==> src/rtl/onehot_decoder_3to8_if.sv <==
// Handshake and decoded-output bundle for onehot_decoder_3to8.
// master drives the encoded index; slave is the decoder.
interface onehot_decoder_3to8_if;
  logic       in_valid;
  logic [2:0] in_index;
  logic       in_ready;
  logic [7:0] out;
  logic       out_valid;
  logic       done;

  modport master (
    output in_valid, in_index,
    input  in_ready, out, out_valid, done
  );

  modport slave (
    input  in_valid, in_index,
    output in_ready, out, out_valid, done
  );
endinterface

==> src/rtl/onehot_decoder_3to8.sv <==
// Registered 3-to-8 one-hot decoder with valid/ready input and a fixed hold window.
// Define ONEHOT_DEC_QUEUE_EN to add a one-entry pending register for back-to-back windows.
module onehot_decoder_3to8 #(
  parameter int HOLD_CYCLES = 4,
  parameter int CNT_W       = $clog2(HOLD_CYCLES) + 1
) (
  input  logic                  clk,
  input  logic                  reset,
  onehot_decoder_3to8_if.slave  bus
);

  typedef enum logic [0:0] {
    ST_IDLE = 1'b0,
    ST_HOLD = 1'b1
  } state_e;

  localparam logic [CNT_W-1:0] CNT_RELOAD = CNT_W'(HOLD_CYCLES - 1);

  state_e           state_q, state_d;
  logic [CNT_W-1:0] cnt_q, cnt_d;
  logic [7:0]       out_q, out_d;
  logic             ready_s;
  logic             accept_s;
  logic             last_s;

`ifdef ONEHOT_DEC_QUEUE_EN
  logic       pend_vld_q, pend_vld_d;
  logic [2:0] pend_idx_q, pend_idx_d;
`endif

  function automatic logic [7:0] decode_onehot(input logic [2:0] idx);
    decode_onehot = 8'h01 << idx;
  endfunction

`ifdef ONEHOT_DEC_QUEUE_EN
  assign ready_s = ~pend_vld_q;
`else
  assign ready_s = (state_q == ST_IDLE);
`endif

  assign accept_s = bus.in_valid & ready_s;
  assign last_s   = (state_q == ST_HOLD) && (cnt_q == CNT_W'(0));

  // Next-state: window start, countdown, and hand-over at the end of each window
  always_comb begin
    state_d = state_q;
    cnt_d   = cnt_q;
    out_d   = out_q;
`ifdef ONEHOT_DEC_QUEUE_EN
    pend_vld_d = pend_vld_q;
    pend_idx_d = pend_idx_q;
`endif
    case (state_q)
      ST_IDLE: begin
        if (accept_s) begin
          out_d   = decode_onehot(bus.in_index);
          cnt_d   = CNT_RELOAD;
          state_d = ST_HOLD;
        end else begin
          out_d = 8'h00;
          cnt_d = CNT_W'(0);
        end
      end
      ST_HOLD: begin
        if (!last_s) begin
          cnt_d = cnt_q - CNT_W'(1);
`ifdef ONEHOT_DEC_QUEUE_EN
          if (accept_s) begin
            pend_vld_d = 1'b1;
            pend_idx_d = bus.in_index;
          end else begin
            pend_vld_d = pend_vld_q;
          end
`endif
        end else begin
`ifdef ONEHOT_DEC_QUEUE_EN
          // Pending entry wins over a same-cycle accept, which then refills pending
          if (pend_vld_q) begin
            out_d      = decode_onehot(pend_idx_q);
            cnt_d      = CNT_RELOAD;
            pend_vld_d = accept_s;
            pend_idx_d = accept_s ? bus.in_index : pend_idx_q;
          end else if (accept_s) begin
            out_d = decode_onehot(bus.in_index);
            cnt_d = CNT_RELOAD;
          end else begin
            out_d   = 8'h00;
            state_d = ST_IDLE;
          end
`else
          out_d   = 8'h00;
          state_d = ST_IDLE;
`endif
        end
      end
      default: begin
        state_d = ST_IDLE;
        cnt_d   = CNT_W'(0);
        out_d   = 8'h00;
      end
    endcase
  end

  // State, counter and output registers
  always_ff @(posedge clk) begin
    if (reset) begin
      state_q <= ST_IDLE;
      cnt_q   <= CNT_W'(0);
      out_q   <= 8'h00;
    end else begin
      state_q <= state_d;
      cnt_q   <= cnt_d;
      out_q   <= out_d;
    end
  end

`ifdef ONEHOT_DEC_QUEUE_EN
  // One-entry pending register
  always_ff @(posedge clk) begin
    if (reset) begin
      pend_vld_q <= 1'b0;
      pend_idx_q <= 3'd0;
    end else begin
      pend_vld_q <= pend_vld_d;
      pend_idx_q <= pend_idx_d;
    end
  end
`endif

  assign bus.in_ready  = ready_s;
  assign bus.out       = out_q;
  assign bus.out_valid = |out_q;
  assign bus.done      = last_s;

endmodule

==> src/flat_wrapper.sv <==
// flat-port wrapper written by rule: the top's interface ports become plain ports
module onehot_decoder_3to8_flat 
#(
  parameter int HOLD_CYCLES = 4,
  parameter int CNT_W       = $clog2(HOLD_CYCLES) + 1
)
  (clk, reset, bus_in_valid, bus_in_index, bus_in_ready, bus_out, bus_out_valid, bus_done);
  onehot_decoder_3to8_if bus_i ();
  input  logic clk;
  input  logic reset;
  input wire logic [$bits(bus_i.in_valid)-1:0] bus_in_valid;
  input wire logic [$bits(bus_i.in_index)-1:0] bus_in_index;
  output wire logic [$bits(bus_i.in_ready)-1:0] bus_in_ready;
  output wire logic [$bits(bus_i.out)-1:0] bus_out;
  output wire logic [$bits(bus_i.out_valid)-1:0] bus_out_valid;
  output wire logic [$bits(bus_i.done)-1:0] bus_done;
  assign bus_i.in_valid = bus_in_valid;
  assign bus_i.in_index = bus_in_index;
  assign bus_in_ready = bus_i.in_ready;
  assign bus_out = bus_i.out;
  assign bus_out_valid = bus_i.out_valid;
  assign bus_done = bus_i.done;
  onehot_decoder_3to8 #(.HOLD_CYCLES(HOLD_CYCLES), .CNT_W(CNT_W)) u_core (.clk(clk), .reset(reset), .bus(bus_i));
endmodule
==> config.mk <==
export PLATFORM = ihp-sg13g2
export DESIGN_NAME = onehot_decoder_3to8_flat
export DESIGN_NICKNAME = d
export VERILOG_FILES = /design/src/rtl/onehot_decoder_3to8_if.sv /design/src/rtl/onehot_decoder_3to8.sv /design/src/flat_wrapper.sv
export SDC_FILE = /design/constraint.sdc
export NUM_CORES = 1
export LEC_CHECK = 0
export BUFFER_PORTS_ARGS = -buffer_cell sg13g2_buf_2
export CORE_AREA = 24 24 87 90
export CTS_CLUSTER_DIAMETER = 200
export DETAILED_ROUTE_END_ITERATION = 10
export DIE_AREA = 0 0 111 114
export HOLD_SLACK_MARGIN = 0.06
export RECOVER_POWER = 50
export SLEW_MARGIN = 20
export SYNTH_ARGS = -nofsm -noshare
export SYNTH_HDL_FRONTEND = slang
export SYNTH_SLANG_ARGS = --single-unit
==> constraint.sdc <==
create_clock -name clk -period 0.8 [get_ports clk]
set_clock_uncertainty 0.15 [all_clocks]
set_input_delay 0.16 -clock clk [delete_from_list [all_inputs] [get_ports clk]]
set_output_delay 0.16 -clock clk [all_outputs]
set_load 0.03 [all_outputs]
==> ihp-sg13g2_excerpts/config.mk <==
# Excerpt of ihp-sg13g2/config.mk
# A value set with ?= is a default, which the design's own settings replace.
export DONT_USE_CELLS += \
sg13g2_lgcp_1 \
sg13g2_sighold \
sg13g2_slgcp_1 \
sg13g2_dfrbp_2
export IO_PLACER_V ?= Metal2
export IO_PLACER_H ?= Metal3
export CORE_MARGIN ?= 17.5
export PLACE_DENSITY ?= 0.65
export MIN_ROUTING_LAYER    ?= Metal2
export MAX_ROUTING_LAYER    ?= Metal5
==> ihp-sg13g2_excerpts/tech.lef <==
# Excerpt of ihp-sg13g2/lef/sg13g2_tech.lef
LAYER Metal1
  TYPE ROUTING ;
  DIRECTION HORIZONTAL ;
  PITCH 0.42 ;
  WIDTH 0.16 ;
END Metal1
LAYER Metal2
  TYPE ROUTING ;
  DIRECTION VERTICAL ;
  PITCH 0.48 ;
  WIDTH 0.20 ;
END Metal2
LAYER Metal3
  TYPE ROUTING ;
  DIRECTION HORIZONTAL ;
  PITCH 0.42 ;
  WIDTH 0.20 ;
END Metal3
LAYER Metal4
  TYPE ROUTING ;
  DIRECTION VERTICAL ;
  PITCH 0.48 ;
  WIDTH 0.20 ;
END Metal4
LAYER Metal5
  TYPE ROUTING ;
  DIRECTION HORIZONTAL ;
  PITCH 0.42 ;
  WIDTH 0.20 ;
END Metal5
# Excerpt of ihp-sg13g2/lef/sg13g2_stdcell.lef
SITE CoreSite
  CLASS CORE ;
  SIZE 0.48 BY 3.78 ;
END CoreSite
==> ihp-sg13g2_excerpts/setRC.tcl <==
# Excerpt of ihp-sg13g2/setRC.tcl
# kohm/um and pF/um, for estimates until the routed wires are extracted.
set_layer_rc -layer Metal2 -resistance 2.53519E-03 -capacitance 1.69121E-04
set_layer_rc -layer Metal3 -resistance 1.54329E-03 -capacitance 1.82832E-04
set_layer_rc -layer Metal4 -resistance 6.31424E-04 -capacitance 1.66454E-04
set_layer_rc -layer Metal5 -resistance 6.84051E-04 -capacitance 8.57431E-05
set_wire_rc -signal -resistance 2.07259E-03 -capacitance 1.73072E-04
set_wire_rc -clock -resistance 2.48603E-03 -capacitance 1.44812E-04
==> ihp-sg13g2_excerpts/cells.lib <==
/* Parts of the Liberty data used for synthesis and timing (excerpt, values as in the source). It
   holds, for a selection of cell families, the type with the most total area after synthesis of the
   first run. Some cells of the worst setup path after layout of the first run are included. Some of
   that path's arcs have their delay table, with only the index points near the path's slews and
   loads. The other tables are samples, cut to their first index points. Other cells, attributes and
   tables are omitted. */
/* ihp-sg13g2/lib/sg13g2_stdcell_typ_1p20V_25C.lib */
library (sg13g2_stdcell_typ_1p20V_25C) {
  delay_model : table_lookup;
  capacitive_load_unit (1,pf);
  leakage_power_unit : "1pW";
  time_unit : "1ns";
  voltage_unit : "1V";
  nom_temperature : 25;
  nom_voltage : 1.2;
  operating_conditions (sg13g2_stdcell_typ_1p20V_25C) {
    process : 1;
    temperature : 25;
    voltage : 1.2;
  }
  lu_table_template (TIMING_DELAY_7x7ds1) {
    variable_1 : input_net_transition;
    variable_2 : total_output_net_capacitance;
  }
  power_lut_template (passive_POWER_7x1ds1) {
    variable_1 : input_transition_time;
  }
  cell (sg13g2_buf_4) {
    area : 14.5152;
    pin (X) {
      direction : "output";
      function : "A";
      timing () {
        related_pin : "A";
        timing_sense : positive_unate;
        timing_type : combinational;
        cell_fall (TIMING_DELAY_7x7ds1) {
          index_1 ("0.0186, 0.0966");
          index_2 ("0.001, 0.0936");
          values ( \
            "0.0624446, 0.126646", \
            "0.0998451, 0.165055" \
          );
        }
      }
    }
    pin (A) {
      direction : "input";
      capacitance : 0.00370215;
      rise_capacitance : 0.0038592;
      fall_capacitance : 0.00354511;
    }
  }
  cell (sg13g2_dfrbpq_1) {
    area : 48.9888;
    cell_leakage_power : 510.516;
    pin (Q) {
      direction : "output";
      function : "IQ";
    }
    pin (CLK) {
      direction : "input";
      capacitance : 0.00276968;
      rise_capacitance : 0.00296935;
      fall_capacitance : 0.00253673;
      internal_power () {
        rise_power (passive_POWER_7x1ds1) {
          index_1 ("0.0186, 0.0966");
          values ( \
            "0.0110468, 0.0106605" \
          );
        }
      }
    }
    pin (D) {
      direction : "input";
      capacitance : 0.00141962;
      rise_capacitance : 0.00140953;
      fall_capacitance : 0.00142972;
    }
    pin (RESET_B) {
      direction : "input";
      capacitance : 0.00508666;
      rise_capacitance : 0.00509659;
      fall_capacitance : 0.00507838;
    }
    ff (IQ,IQN) {
      clear : "RESET_B'";
      clocked_on : "CLK";
      next_state : "D";
    }
  }
  cell (sg13g2_dfrbpq_2) {
    area : 50.8032;
    pin (Q) {
      direction : "output";
      function : "IQ";
      timing () {
        related_pin : "CLK";
        timing_sense : non_unate;
        timing_type : rising_edge;
        cell_fall (TIMING_DELAY_7x7ds1) {
          index_1 ("0.0186, 0.0966");
          index_2 ("0.001, 0.0468");
          values ( \
            "0.166796, 0.229169", \
            "0.204373, 0.266674" \
          );
        }
      }
    }
    pin (CLK) {
      direction : "input";
      capacitance : 0.00277906;
      rise_capacitance : 0.00297907;
      fall_capacitance : 0.00254571;
    }
    pin (D) {
      direction : "input";
      capacitance : 0.00142328;
      rise_capacitance : 0.00141333;
      fall_capacitance : 0.00143324;
    }
    pin (RESET_B) {
      direction : "input";
      capacitance : 0.00513072;
      rise_capacitance : 0.00514108;
      fall_capacitance : 0.00512209;
    }
    ff (IQ,IQN) {
      clear : "RESET_B'";
      clocked_on : "CLK";
      next_state : "D";
    }
  }
  cell (sg13g2_inv_1) {
    area : 5.4432;
    cell_leakage_power : 63.0032;
    pin (Y) {
      direction : "output";
      function : "!(A)";
    }
    pin (A) {
      direction : "input";
      capacitance : 0.00286745;
      rise_capacitance : 0.0029192;
      fall_capacitance : 0.00281571;
    }
  }
  cell (sg13g2_nand2_2) {
    area : 10.8864;
    pin (Y) {
      direction : "output";
      function : "!(A*B)";
      timing () {
        related_pin : "A";
        timing_sense : negative_unate;
        timing_type : combinational;
        cell_fall (TIMING_DELAY_7x7ds1) {
          index_1 ("0.0966, 0.174");
          index_2 ("0.001, 0.0468");
          values ( \
            "0.0486642, 0.169885", \
            "0.0604594, 0.205843" \
          );
        }
      }
    }
    pin (A) {
      direction : "input";
      capacitance : 0.00559162;
      rise_capacitance : 0.00568422;
      fall_capacitance : 0.00549903;
    }
    pin (B) {
      direction : "input";
      capacitance : 0.00571313;
      rise_capacitance : 0.00595231;
      fall_capacitance : 0.00547395;
    }
  }
  cell (sg13g2_nand3_1) {
    area : 9.072;
    cell_leakage_power : 87.1848;
    pin (Y) {
      direction : "output";
      function : "!(A*B*C)";
    }
    pin (A) {
      direction : "input";
      capacitance : 0.00287977;
      rise_capacitance : 0.00291574;
      fall_capacitance : 0.0028438;
    }
    pin (B) {
      direction : "input";
      capacitance : 0.00300949;
      rise_capacitance : 0.00311491;
      fall_capacitance : 0.00290407;
    }
    pin (C) {
      direction : "input";
      capacitance : 0.00297917;
      rise_capacitance : 0.00310025;
      fall_capacitance : 0.00285809;
    }
  }
  cell (sg13g2_nor2_1) {
    area : 7.2576;
    cell_leakage_power : 82.9235;
    pin (Y) {
      direction : "output";
      function : "!(A+B)";
    }
    pin (A) {
      direction : "input";
      capacitance : 0.00304068;
      rise_capacitance : 0.00301218;
      fall_capacitance : 0.00306918;
    }
    pin (B) {
      direction : "input";
      capacitance : 0.00291906;
      rise_capacitance : 0.00299277;
      fall_capacitance : 0.00284534;
    }
  }
  cell (sg13g2_nor4_2) {
    area : 21.7728;
    pin (Y) {
      direction : "output";
      function : "!(A+B+C+D)";
      timing () {
        related_pin : "A";
        timing_sense : negative_unate;
        timing_type : combinational;
        cell_rise (TIMING_DELAY_7x7ds1) {
          index_1 ("0.0186, 0.0966, 0.174");
          index_2 ("0.001, 0.0468");
          values ( \
            "0.111204, 0.386114", \
            "0.13666, 0.41212", \
            "0.153314, 0.431654" \
          );
        }
      }
    }
    pin (A) {
      direction : "input";
      capacitance : 0.00575888;
      rise_capacitance : 0.00569235;
      fall_capacitance : 0.0058254;
    }
    pin (B) {
      direction : "input";
      capacitance : 0.00571716;
      rise_capacitance : 0.00569981;
      fall_capacitance : 0.0057345;
    }
    pin (C) {
      direction : "input";
      capacitance : 0.00567206;
      rise_capacitance : 0.00570015;
      fall_capacitance : 0.00564397;
    }
    pin (D) {
      direction : "input";
      capacitance : 0.00553397;
      rise_capacitance : 0.00571868;
      fall_capacitance : 0.00534926;
    }
  }
  cell (sg13g2_o21ai_1) {
    area : 9.072;
    cell_leakage_power : 126.64;
    pin (Y) {
      direction : "output";
      function : "!((A1+A2)*B1)";
    }
    pin (A1) {
      direction : "input";
      capacitance : 0.00337155;
      rise_capacitance : 0.00346418;
      fall_capacitance : 0.00327892;
    }
    pin (A2) {
      direction : "input";
      capacitance : 0.0033406;
      rise_capacitance : 0.00352754;
      fall_capacitance : 0.00315366;
    }
    pin (B1) {
      direction : "input";
      capacitance : 0.00320963;
      rise_capacitance : 0.00329962;
      fall_capacitance : 0.00311964;
    }
  }
}
Yosys cells after proc, flatten, opt, wreduce, memory -nomap -nowiden
Index checks and enable logic that the tools add are counted.
{"block": "totals", "reg_bits": 12, "input_bits": 6, "elab_cells": 21}
{"block": "classes", "eq_ne": 2, "add_sub_neg": 1, "n_shift": 1, "bitwise": 2, "n_mux": 9, "n_reduce_logical": 3}
{"operator": "$mux 8", "n": 2}
{"operator": "$pmux 8 s2", "n": 1}
{"operator": "$reduce_or 8->1", "n": 1}
{"operator": "$shl 1x3->8 const A", "n": 1}
{"operator": "$pmux 3 s2", "n": 1}
{"operator": "$ne 2x2->1 const B", "n": 2}
{"operator": "$logic_not 3->1", "n": 1}
{"operator": "$mux 3", "n": 1}
{"operator": "$sub 3x1->3 const B", "n": 1}
{"operator": "$mux 1", "n": 2}
{"operator": "$mux 2", "n": 1}
{"operator": "$pmux 1 s2", "n": 1}
{"operator": "$and 1x1->1", "n": 1}
{"operator": "$logic_and 1x1->1", "n": 1}
{"operator": "$not 1->1", "n": 1}

Logic depth before layout (Yosys ltp)
Gate-level depths: netlist of the first run.
{"block": "depth", "ltp_word": 4, "depth_mapped": 4, "depth_no_buf": 3}

Worst setup path after synthesis of the first run
OpenSTA, ideal clock, no wires.
{"block": "synth_path", "path_type": "flip-flop to output port", "start": "register u_core.cnt_q[0]", "end": "output port bus_done", "slack_ps": -153, "path_buffers": 1, "t_arrival_ps": 643, "stages_incl_launch_ff": 4, "path_cell_list": "dfrbpq_1 > or3_1 > buf_2 > nor2_1"}
{"block": "synth_between", "elab_chain_cells": 2}
{"item": "start: declaration", "line_no": "onehot_decoder_3to8.sv:20", "source": "logic [CNT_W-1:0] cnt_q, cnt_d;"}
{"item": "start signal: assignment", "line_no": "onehot_decoder_3to8.sv:112", "source": "cnt_q <= cnt_d;"}
{"item": "$logic_not 3->1", "line_no": "onehot_decoder_3to8.sv:42", "source": "assign last_s = (state_q == ST_HOLD) && (cnt_q == CNT_W'(0));"}
{"item": "$logic_and 1x1->1", "line_no": "onehot_decoder_3to8.sv:42"}
{"item": "end: declaration", "line_no": "flat_wrapper.sv:16", "source": "output wire logic [$bits(bus_i.done)-1:0] bus_done;"}
No other way between the ends.

Worst setup path in the final report of the first run
{"block": "layout_path", "start": "register u_core.out_q[6], in the netlist u_core.bus.out[6]", "end": "output port bus_out_valid"}
{"block": "layout_between", "elab_chain_cells": 1}
{"item": "start: declaration", "line_no": "onehot_decoder_3to8.sv:21", "source": "logic [7:0] out_q, out_d;"}
{"item": "start signal: assignment", "line_no": "onehot_decoder_3to8.sv:113", "source": "out_q <= out_d;"}
{"item": "$reduce_or 8->1", "line_no": "onehot_decoder_3to8.sv:132", "source": "assign bus.out_valid = |out_q;"}
{"item": "end: declaration", "line_no": "flat_wrapper.sv:15", "source": "output wire logic [$bits(bus_i.out_valid)-1:0] bus_out_valid;"}
No other way between the ends.

Use of the excerpt's cells after synthesis of the first run
{"cell_type": "dfrbpq_1", "n": 12, "area_um2": 587.9}
{"cell_type": "nand3_1", "n": 8, "area_um2": 72.6}
{"cell_type": "o21ai_1", "n": 8, "area_um2": 72.6}
{"cell_type": "nor2_1", "n": 4, "area_um2": 29.0}
{"cell_type": "inv_1", "n": 3, "area_um2": 16.3}
{"cell_type": "nand2_2", "n": 1, "area_um2": 10.9}
{"cell_type": "types not in the excerpt (14)", "n": 23, "area_um2": 225.0}
{"cell_type": "all cells", "n": 59, "area_um2": 1014.2}

Cell delays on the worst setup path of the routed design of the first run
Loads are pin plus wire capacitance. Wire resistance can move a delay away from a plain table lookup.
{"block": "layout_path_start", "path_type": "flip-flop to output port", "launch_clk_at_ns": 0.1695}
{"cell_type": "dfrbpq_2", "arc": "CLK to Q", "edges": "rise to fall", "input_wire_delay_ns": 0.0000, "in_slew_ns": 0.0722, "fanout": 2, "load_cap_pF": 0.0114, "arc_delay_ns": 0.2067, "out_arrival_ns": 0.3762}
{"cell_type": "nor4_2", "arc": "A to Y", "edges": "fall to rise", "input_wire_delay_ns": 0.0001, "in_slew_ns": 0.0310, "fanout": 1, "load_cap_pF": 0.0080, "arc_delay_ns": 0.1574, "out_arrival_ns": 0.5337}
{"cell_type": "nand2_2", "arc": "A to Y", "edges": "rise to fall", "input_wire_delay_ns": 0.0001, "in_slew_ns": 0.1270, "fanout": 1, "load_cap_pF": 0.0058, "arc_delay_ns": 0.0671, "out_arrival_ns": 0.6009}
{"cell_type": "buf_4", "arc": "A to X", "edges": "fall to fall", "input_wire_delay_ns": 0.0000, "in_slew_ns": 0.0477, "fanout": 1, "load_cap_pF": 0.0339, "arc_delay_ns": 0.0990, "out_arrival_ns": 0.6999}
{"block": "layout_path_end", "t_arrival_ns": 0.7006, "required_time_ns": 0.4900, "slack_ns": -0.2106}

==> out/metrics.csv, run 1 <==
metric,value,unit
rsz0062_at_grt,yes,
slew_headroom,0.949,
synth_most_common_cell,dfrbpq_1,
p_total,1.26,mW
yosysSeqAreaShare,0.580,
grt-ovfl-total,0,
finalWorstSetupSlack,-0.211,ns
path_clk_slew,0.07,ns
r2r-start,u_core.state_q,
core,3800,um2
fillers,236,
busiest_layer,Metal2,
multiInputGateArea,437,um2
synthTopCellsByCount,"dfrbpq_1 (12), nand3_1 (8), o21ai_1 (8), nand2_1 (7), nor2_1 (4)",
grt_util_all_layers,0.0301,
drt_wl_total,2.70,mm
taps,0,
drt-initial-drc-count,75,
cp-start-kind,register,
die_h,114,um
dp_cells,109,
hpwl,1.95,mm
p_leak,134,nW
antenna_found_initial,0,
metal4_usage,0,
h-tree-depth,1,
yosysWarnings,1,
insertion_delay,0.17,ns
finalInstanceArea,1930,um2
place_ws,-0.0885,ns
drv_fanout,0,
synthCells,59,
routed_via_density,4.97,
yosysTopAreaCell,dfrbpq_1,
peakVddDrop,0.00218,V
fin_util,0.509,
route.detailed.drc,0,
holdPathStages,3,
seq_area,604,um2
timing.fmax,0.990,GHz
portBuffers,16,
clock_sinks,12,
worstHoldStart,reset,
area_growth,90.7,%
cts_root_buffer,buf_2,
dpl_cell_area,1480,um2
whs_endpoint,u_core.cnt_q[1],
rrSetupSlack,-0.12,ns
fin_cells,119,
finalHoldViolCount,0,
netlist.area_leader.share,0.580,
reg2reg_depth,4,
ys.flop_type,dfrbpq_1,
crit_arrival,0.70,ns
vias,591,
grt_start_max_net_pins,9,
finalNetCount,127,
r2r-end,u_core.bus.out[1],
num_rows,16,
metal2_usage,0.0868,
cts_buffer_depth,2,
setup_tns,-2.00,ns
syn_area,1010,um2
io_pins,17,
ys_types,20,
netlist_top_cells_area,"dfrbpq_1 (58%), nand3_1 (7.2%), o21ai_1 (7.2%)",
outcome,"finished, violations left",
whs,0.0545,ns
ant_nets,0,
finalSetupViolCount,22,
die_area,12700,um2
routabilityCongestion,0.483,
worst_pin_slew,0.127,ns
grt_pass1_vias,613,
cap_violations,0,
crit_path_end_kind,primary output,
dr.pass1.iters,3,
num_antenna_cells,0,
layout-drive-gt1-share,0.445,
worst_ep_required_time,0.49,ns
grtUsagemetal3,0.0401,
post-route-period-util,1.26,
initial_core_util,0.267,
worst-path-max-fanout,2,
grt_pass1_wl,4.01,mm
tritoncts,done,
synth_seq_cells,12,
wire_per_inst,22.7,um
hold_class,primary input to register,
violations,negative setup slack,
die_x,111,um
crit_type,register to primary output,
drv_slew,0,
period_minus_slack,1.01,ns
avgSynthCellArea,17.2,um2
pwr_density_cell,652,nW/um2
numCtsBuffers,3,
==> how the worst max path moves through the flow <==
stage | slack [ns] | from | to
2_1_floorplan | -0.05 | u_core.cnt_q[0] | bus_done
5_1_grt | -0.27 | u_core.bus.out[6] | bus_out_valid
6_report | -0.21 | u_core.bus.out[6] | bus_out_valid
3_3_place_gp | -0.09 | reset | u_core.bus.out[7]
3_5_place_dp | -0.09 | reset | u_core.bus.out[6]
4_1_cts | -0.21 | u_core.bus.out[6] | bus_out_valid
==> cell type report <==
class,count,area share
sequential,12,0.312
inverter,3,0.00938
clock buffer,3,0.0141
tie,12,0.0450
timing repair buffer,47,0.393
multi-input combinational,42,0.226
==> routing by layer <==
layer,wire (um),up-vias
Metal5,0,-
Metal2,1680,254
Metal4,47,0
Metal1,-,324
Metal3,979,13
==> cells by family after synthesis <==
group,after synthesis,synth area share
flip-flops,12,0.580
AO/OA/AOI/OAI,10,0.0948
buffers and inverters,4,0.0250
AND/OR/NAND/NOR,32,0.293
other,1,0.00716
==> report_power, final <==
group / switching (mW) / internal, mW
Sequential: 0.0103 / 0.832
Combinational: 0.103 / 0.121
Clock: 0.120 / 0.0752
==> what timing repair did <==
action	CTS	global route
pin swaps	8	4
endpoints found under the hold margin	2	0
gates resized for setup	35	24
setup buffers	6	8
setup endpoints to repair	23	23
==> critical path: stages, from the launching register on <==
cell and delay [ns]:
dfrbpq_2 0.21, nor4_2 0.16, nand2_2 0.07, buf_4 0.10
==> placed cells by master, fill, tap and decap left out, types with 2 or more instances in the layout <==
master    instances
nand3b_1          2
nand2b_1          2
buf_16            5
inv_1             2
nor4_2            2
buf_2            13
nand2_1           4
buf_1            18
o21ai_1           8
dfrbpq_1          3
buf_4             2
dfrbpq_2          9
nand2_2           4
tiehi            12
nor2_2            3
nand3_1           8
buf_8            12
==> registers in the layout (all words and copies together) (netlist names) <==
name,cells
u_core.bus.out,8
u_core.cnt_q,3
u_core.state_q,1
No activity file was read; power rests on OpenSTA's default activity.
==> inputs of run 2 (changes only) <==
- BUFFER_PORTS_ARGS: -buffer_cell sg13g2_buf_2 -> -buffer_cell sg13g2_buf_4
==> out/metrics.csv, run 2 (synthesized netlist as in run 1, its figures left out) <==
metric,value,unit
outcome,"finished, violations left",
violations,negative setup slack,
path_cells,"nor4_2, nand2_2, buf_4",
cp-start-kind,register,
hpwl,1.91,mm
metal3_length,893,um
route.detailed.drc,0,
dp_cells,105,
taps,0,
drv_slew,0,
crit_path_end_kind,primary output,
numCtsBuffers,3,
die_x,111,um
clock_sinks,12,
dr.pass1.iters,3,
drt_wl_total,2.59,mm
initial_core_util,0.267,
crit_arrival,0.73,ns
cpMaxStageDelayCell,dfrbpq_2,
rsz0062_at_grt,yes,
period_minus_slack,1.04,ns
layout_common_cells,"buf_1 (18), buf_8 (15), tiehi (12)",
post-route-period-util,1.29,
p_leak,135,nW
whs,0.0200,ns
crit_type,register to primary output,
wire_per_inst,21.6,um
num_antenna_cells,0,
worst-path-max-fanout,2,
holdPathStages,3,
die_area,12700,um2
final_common_cell,buf_1,
max_stage_delay,0.22,ns
drt-initial-drc-count,64,
grt_pass1_wl,4.24,mm
worst_pin_slew,0.151,ns
ant_nets,0,
insertion_delay,0.17,ns
fin_cells,120,
finalSetupViolCount,21,
core,3800,um2
area_growth,95.5,%
finalNetCount,127,
worst_ep_required_time,0.49,ns
hold_class,primary input to register,
die_h,114,um
layout-drive-gt1-share,0.458,
dpl_cell_area,1540,um2
path_clk_slew,0.07,ns
fin_util,0.521,
reg2reg_depth,4,
grt_start_max_net_pins,9,
routed_via_density,4.87,
drv_fanout,0,
grt-ovfl-total,0,
pwr_density_cell,651,nW/um2
finalInstanceArea,1980,um2
timing.fmax,0.966,GHz
vias,584,
routabilityCongestion,0.494,
h-tree-depth,1,
io_pins,17,
grt_util_all_layers,0.0319,
peakVddDrop,0.00189,V
largest_register_ffs,8,
finalHoldViolCount,0,
portBuffers,16,
num_rows,16,
wl_metal4,10,um
cts_buffer_depth,2,
routedLengthmetal2,1.68,mm
tritoncts,done,
antenna_found_initial,0,
cap_violations,0,
grt_pass1_vias,658,
slew_headroom,0.940,
finalWorstSetupSlack,-0.235,ns
cts_root_buffer,buf_2,
run 2: repair_timing:
item                                    4_1_cts  5_1_grt
pin swaps                                    15       13
endpoints found under the hold margin         7        6
endpoints found under the setup margin       23       23
resized for setup                            33       16
setup buffers                                 9        9
run 2: worst paths after layout:
check	end	start	slack [ns]
max	bus_out_valid	u_core.bus.out[5]	-0.24
min	u_core.bus.out[3]	bus_in_index[0]	0.02
max reg2reg	u_core.bus.out[5]	u_core.state_q	-0.13
min reg2reg	u_core.cnt_q[2]	u_core.cnt_q[2]	0.20
run 2: routing by layer:
layer / vias to the layer above / part of all wire / global-route usage
Metal1: 326 / - / -
Metal2: 254 / 0.65 / 0.0937
Metal3: 4 / 0.35 / 0.0412
Metal4: 0 / 0.0039 / 0
Metal5: - / 0 / 0
run 2: layout make-up:
class | instances | area (um2)
flip-flops and latches | 12 | 604
repair buffers | 47 | 791
tie cells | 12 | 87.1
multi-input cells | 42 | 445
fillers | 222 | 1820
inverters | 3 | 21.8
clock buffers | 4 | 34.5
run 2: critical path: cells and delay by family, from the launching register on:
family	cells	cell delay, ns
and+or+nand+nor	2	0.23
buffers and inverters	1	0.10
DFF	1	0.22
run 2: stage by stage:
stage	TNS, ns	setup slack [ns]	total power [mW]
5_1_grt	-3.13	-0.288	1.34
3_3_place_gp	-0.465	-0.0679	1.02
4_1_cts	-1.88	-0.232	1.27
2_1_floorplan	-0.0684	-0.0540	0.936
6_report	-2.04	-0.235	1.29
3_5_place_dp	-0.625	-0.0809	1.02
run 2: where the power goes:
group / total (mW) / internal [mW] / switching, mW
logic: 0.230 / 0.128 / 0.103
clock network: 0.220 / 0.0892 / 0.131
registers: 0.840 / 0.830 / 0.00917
total: 1.29 / 1.05 / 0.243
==> inputs of run 3 (changes only) <==
- SKIP_CTS_REPAIR_TIMING: default -> 1
==> out/metrics.csv, run 3 (synthesized netlist as in run 1, its figures left out) <==
metric,value,unit
place_ws,-0.0809,ns
post-route-period-util,1.28,
cpMaxStageDelayCell,dfrbpq_2,
wire_per_inst,22.6,um
cp-start-kind,register,
finalHoldViolCount,0,
crit_arrival,0.71,ns
ant_nets,0,
portBuffers,16,
cts_buffer_depth,2,
grt_util_all_layers,0.0279,
cap_violations,0,
clock_sinks,12,
antenna_found_initial,0,
combPwrFrac,0.165,
route.detailed.drc,0,
rsz0062_at_grt,yes,
insertion_delay,0.17,ns
dp_cells,105,
cts_root_buffer,buf_2,
max_stage_delay,0.21,ns
tritoncts,done,
fin_util,0.491,
grt_pass1_wl,3.77,mm
p_leak,138,nW
fin_cells,113,
drt_wl_total,2.56,mm
seq_power_share,0.665,
hold_class,primary input to register,
finalNetCount,120,
fillers,231,
io_pins,17,
critical_path_buf_inv_count,1,
timing.fmax,0.977,GHz
grt_start_max_net_pins,9,
numCtsBuffers,3,
hpwl,1.91,mm
dr.pass1.iters,4,
crit_type,register to primary output,
grt_pass1_vias,621,
pwr_density_cell,677,nW/um2
layout-drive-gt1-share,0.451,
internal_power,1.03,mW
h-tree-depth,1,
initial_core_util,0.267,
swShare,0.185,
die_x,111,um
period_minus_slack,1.02,ns
die_area,12700,um2
drt-initial-drc-count,83,
peakVddDrop,0.00278,V
outcome,"finished, violations left",
drv_fanout,0,
drv_slew,0,
num_rows,16,
grt-ovfl-total,0,
p_total,1.26,mW
violations,negative setup slack,
finalWorstSetupSlack,-0.223,ns
crit_family,simple AND/OR/NAND/NOR gates,
crit_path_end_kind,primary output,
taps,0,
path_clk_slew,0.07,ns
die_h,114,um
worst_ep_required_time,0.49,ns
path_cells,"nor4_2, nand2_2, buf_4",
whs,0.0215,ns
vias,592,
rrSetupSlack,-0.11,ns
num_antenna_cells,0,
worst_pin_slew,0.146,ns
final_common_cell,buf_1,
largest_register_ffs,8,
p_sw,234,uW
slew_headroom,0.942,
clock_power_share,0.170,
finalSetupViolCount,23,
area_growth,84.1,%
routabilityCongestion,0.494,
worst-path-max-fanout,2,
layout_common_cells,"buf_1 (14), buf_8 (13), tiehi (12)",
routed_via_density,5.24,
core,3800,um2
[run 3: layout make-up]
type                    count  area (um2)  area share
flip-flops and latches     12         602       0.323
clock buffers               4        34.5      0.0185
multi-input cells          42         441       0.236
tie cells                  12        87.1      0.0466
inverters                   3        21.8      0.0117
repair buffers             40         680       0.364
[run 3: power groups by stage]
stage          Sequential, mW  Combinational [mW]  Clock, mW
2_1_floorplan           0.859              0.0766          0
3_3_place_gp            0.852               0.167          0
3_5_place_dp            0.853               0.168          0
4_1_cts                 0.836               0.169      0.222
5_1_grt                 0.837               0.229      0.252
6_report                0.840               0.209      0.215
[run 3: worst min-delay path, cell delays in order]
cell,delay [ns]
buf_4,0.07
nand4_1,0.05
o21ai_1,0.04
[run 3: per-layer routing]
layer	share of wire	vias up	global-route usage	wire length, um
Metal4	0.029	0	0	75
Metal3	0.37	19	0.0395	959
Metal2	0.60	260	0.0771	1520
Metal5	0	-	0	0
Metal1	-	313	-	-
[run 3: through the flow]
step / TNS [ns] / instance area (um2)
floorplan: -0.0684 / 1140
CTS: -2.21 / 1580
global route: -3.08 / 1870
finish: -1.80 / 1870
detailed placement: -0.625 / 1540
global placement: -0.465 / 1540
[run 3: worst paths after layout]
kind | cells past startpoint | to | startpoint
worst max-delay path | 3 | bus_out_valid | u_core.bus.out[1]
worst min-delay path | 3 | u_core.bus.out[3] | bus_in_index[0]
worst max register to register | 4 | u_core.bus.out[6] | u_core.state_q
worst min register to register | 2 | u_core.cnt_q[1] | u_core.state_q
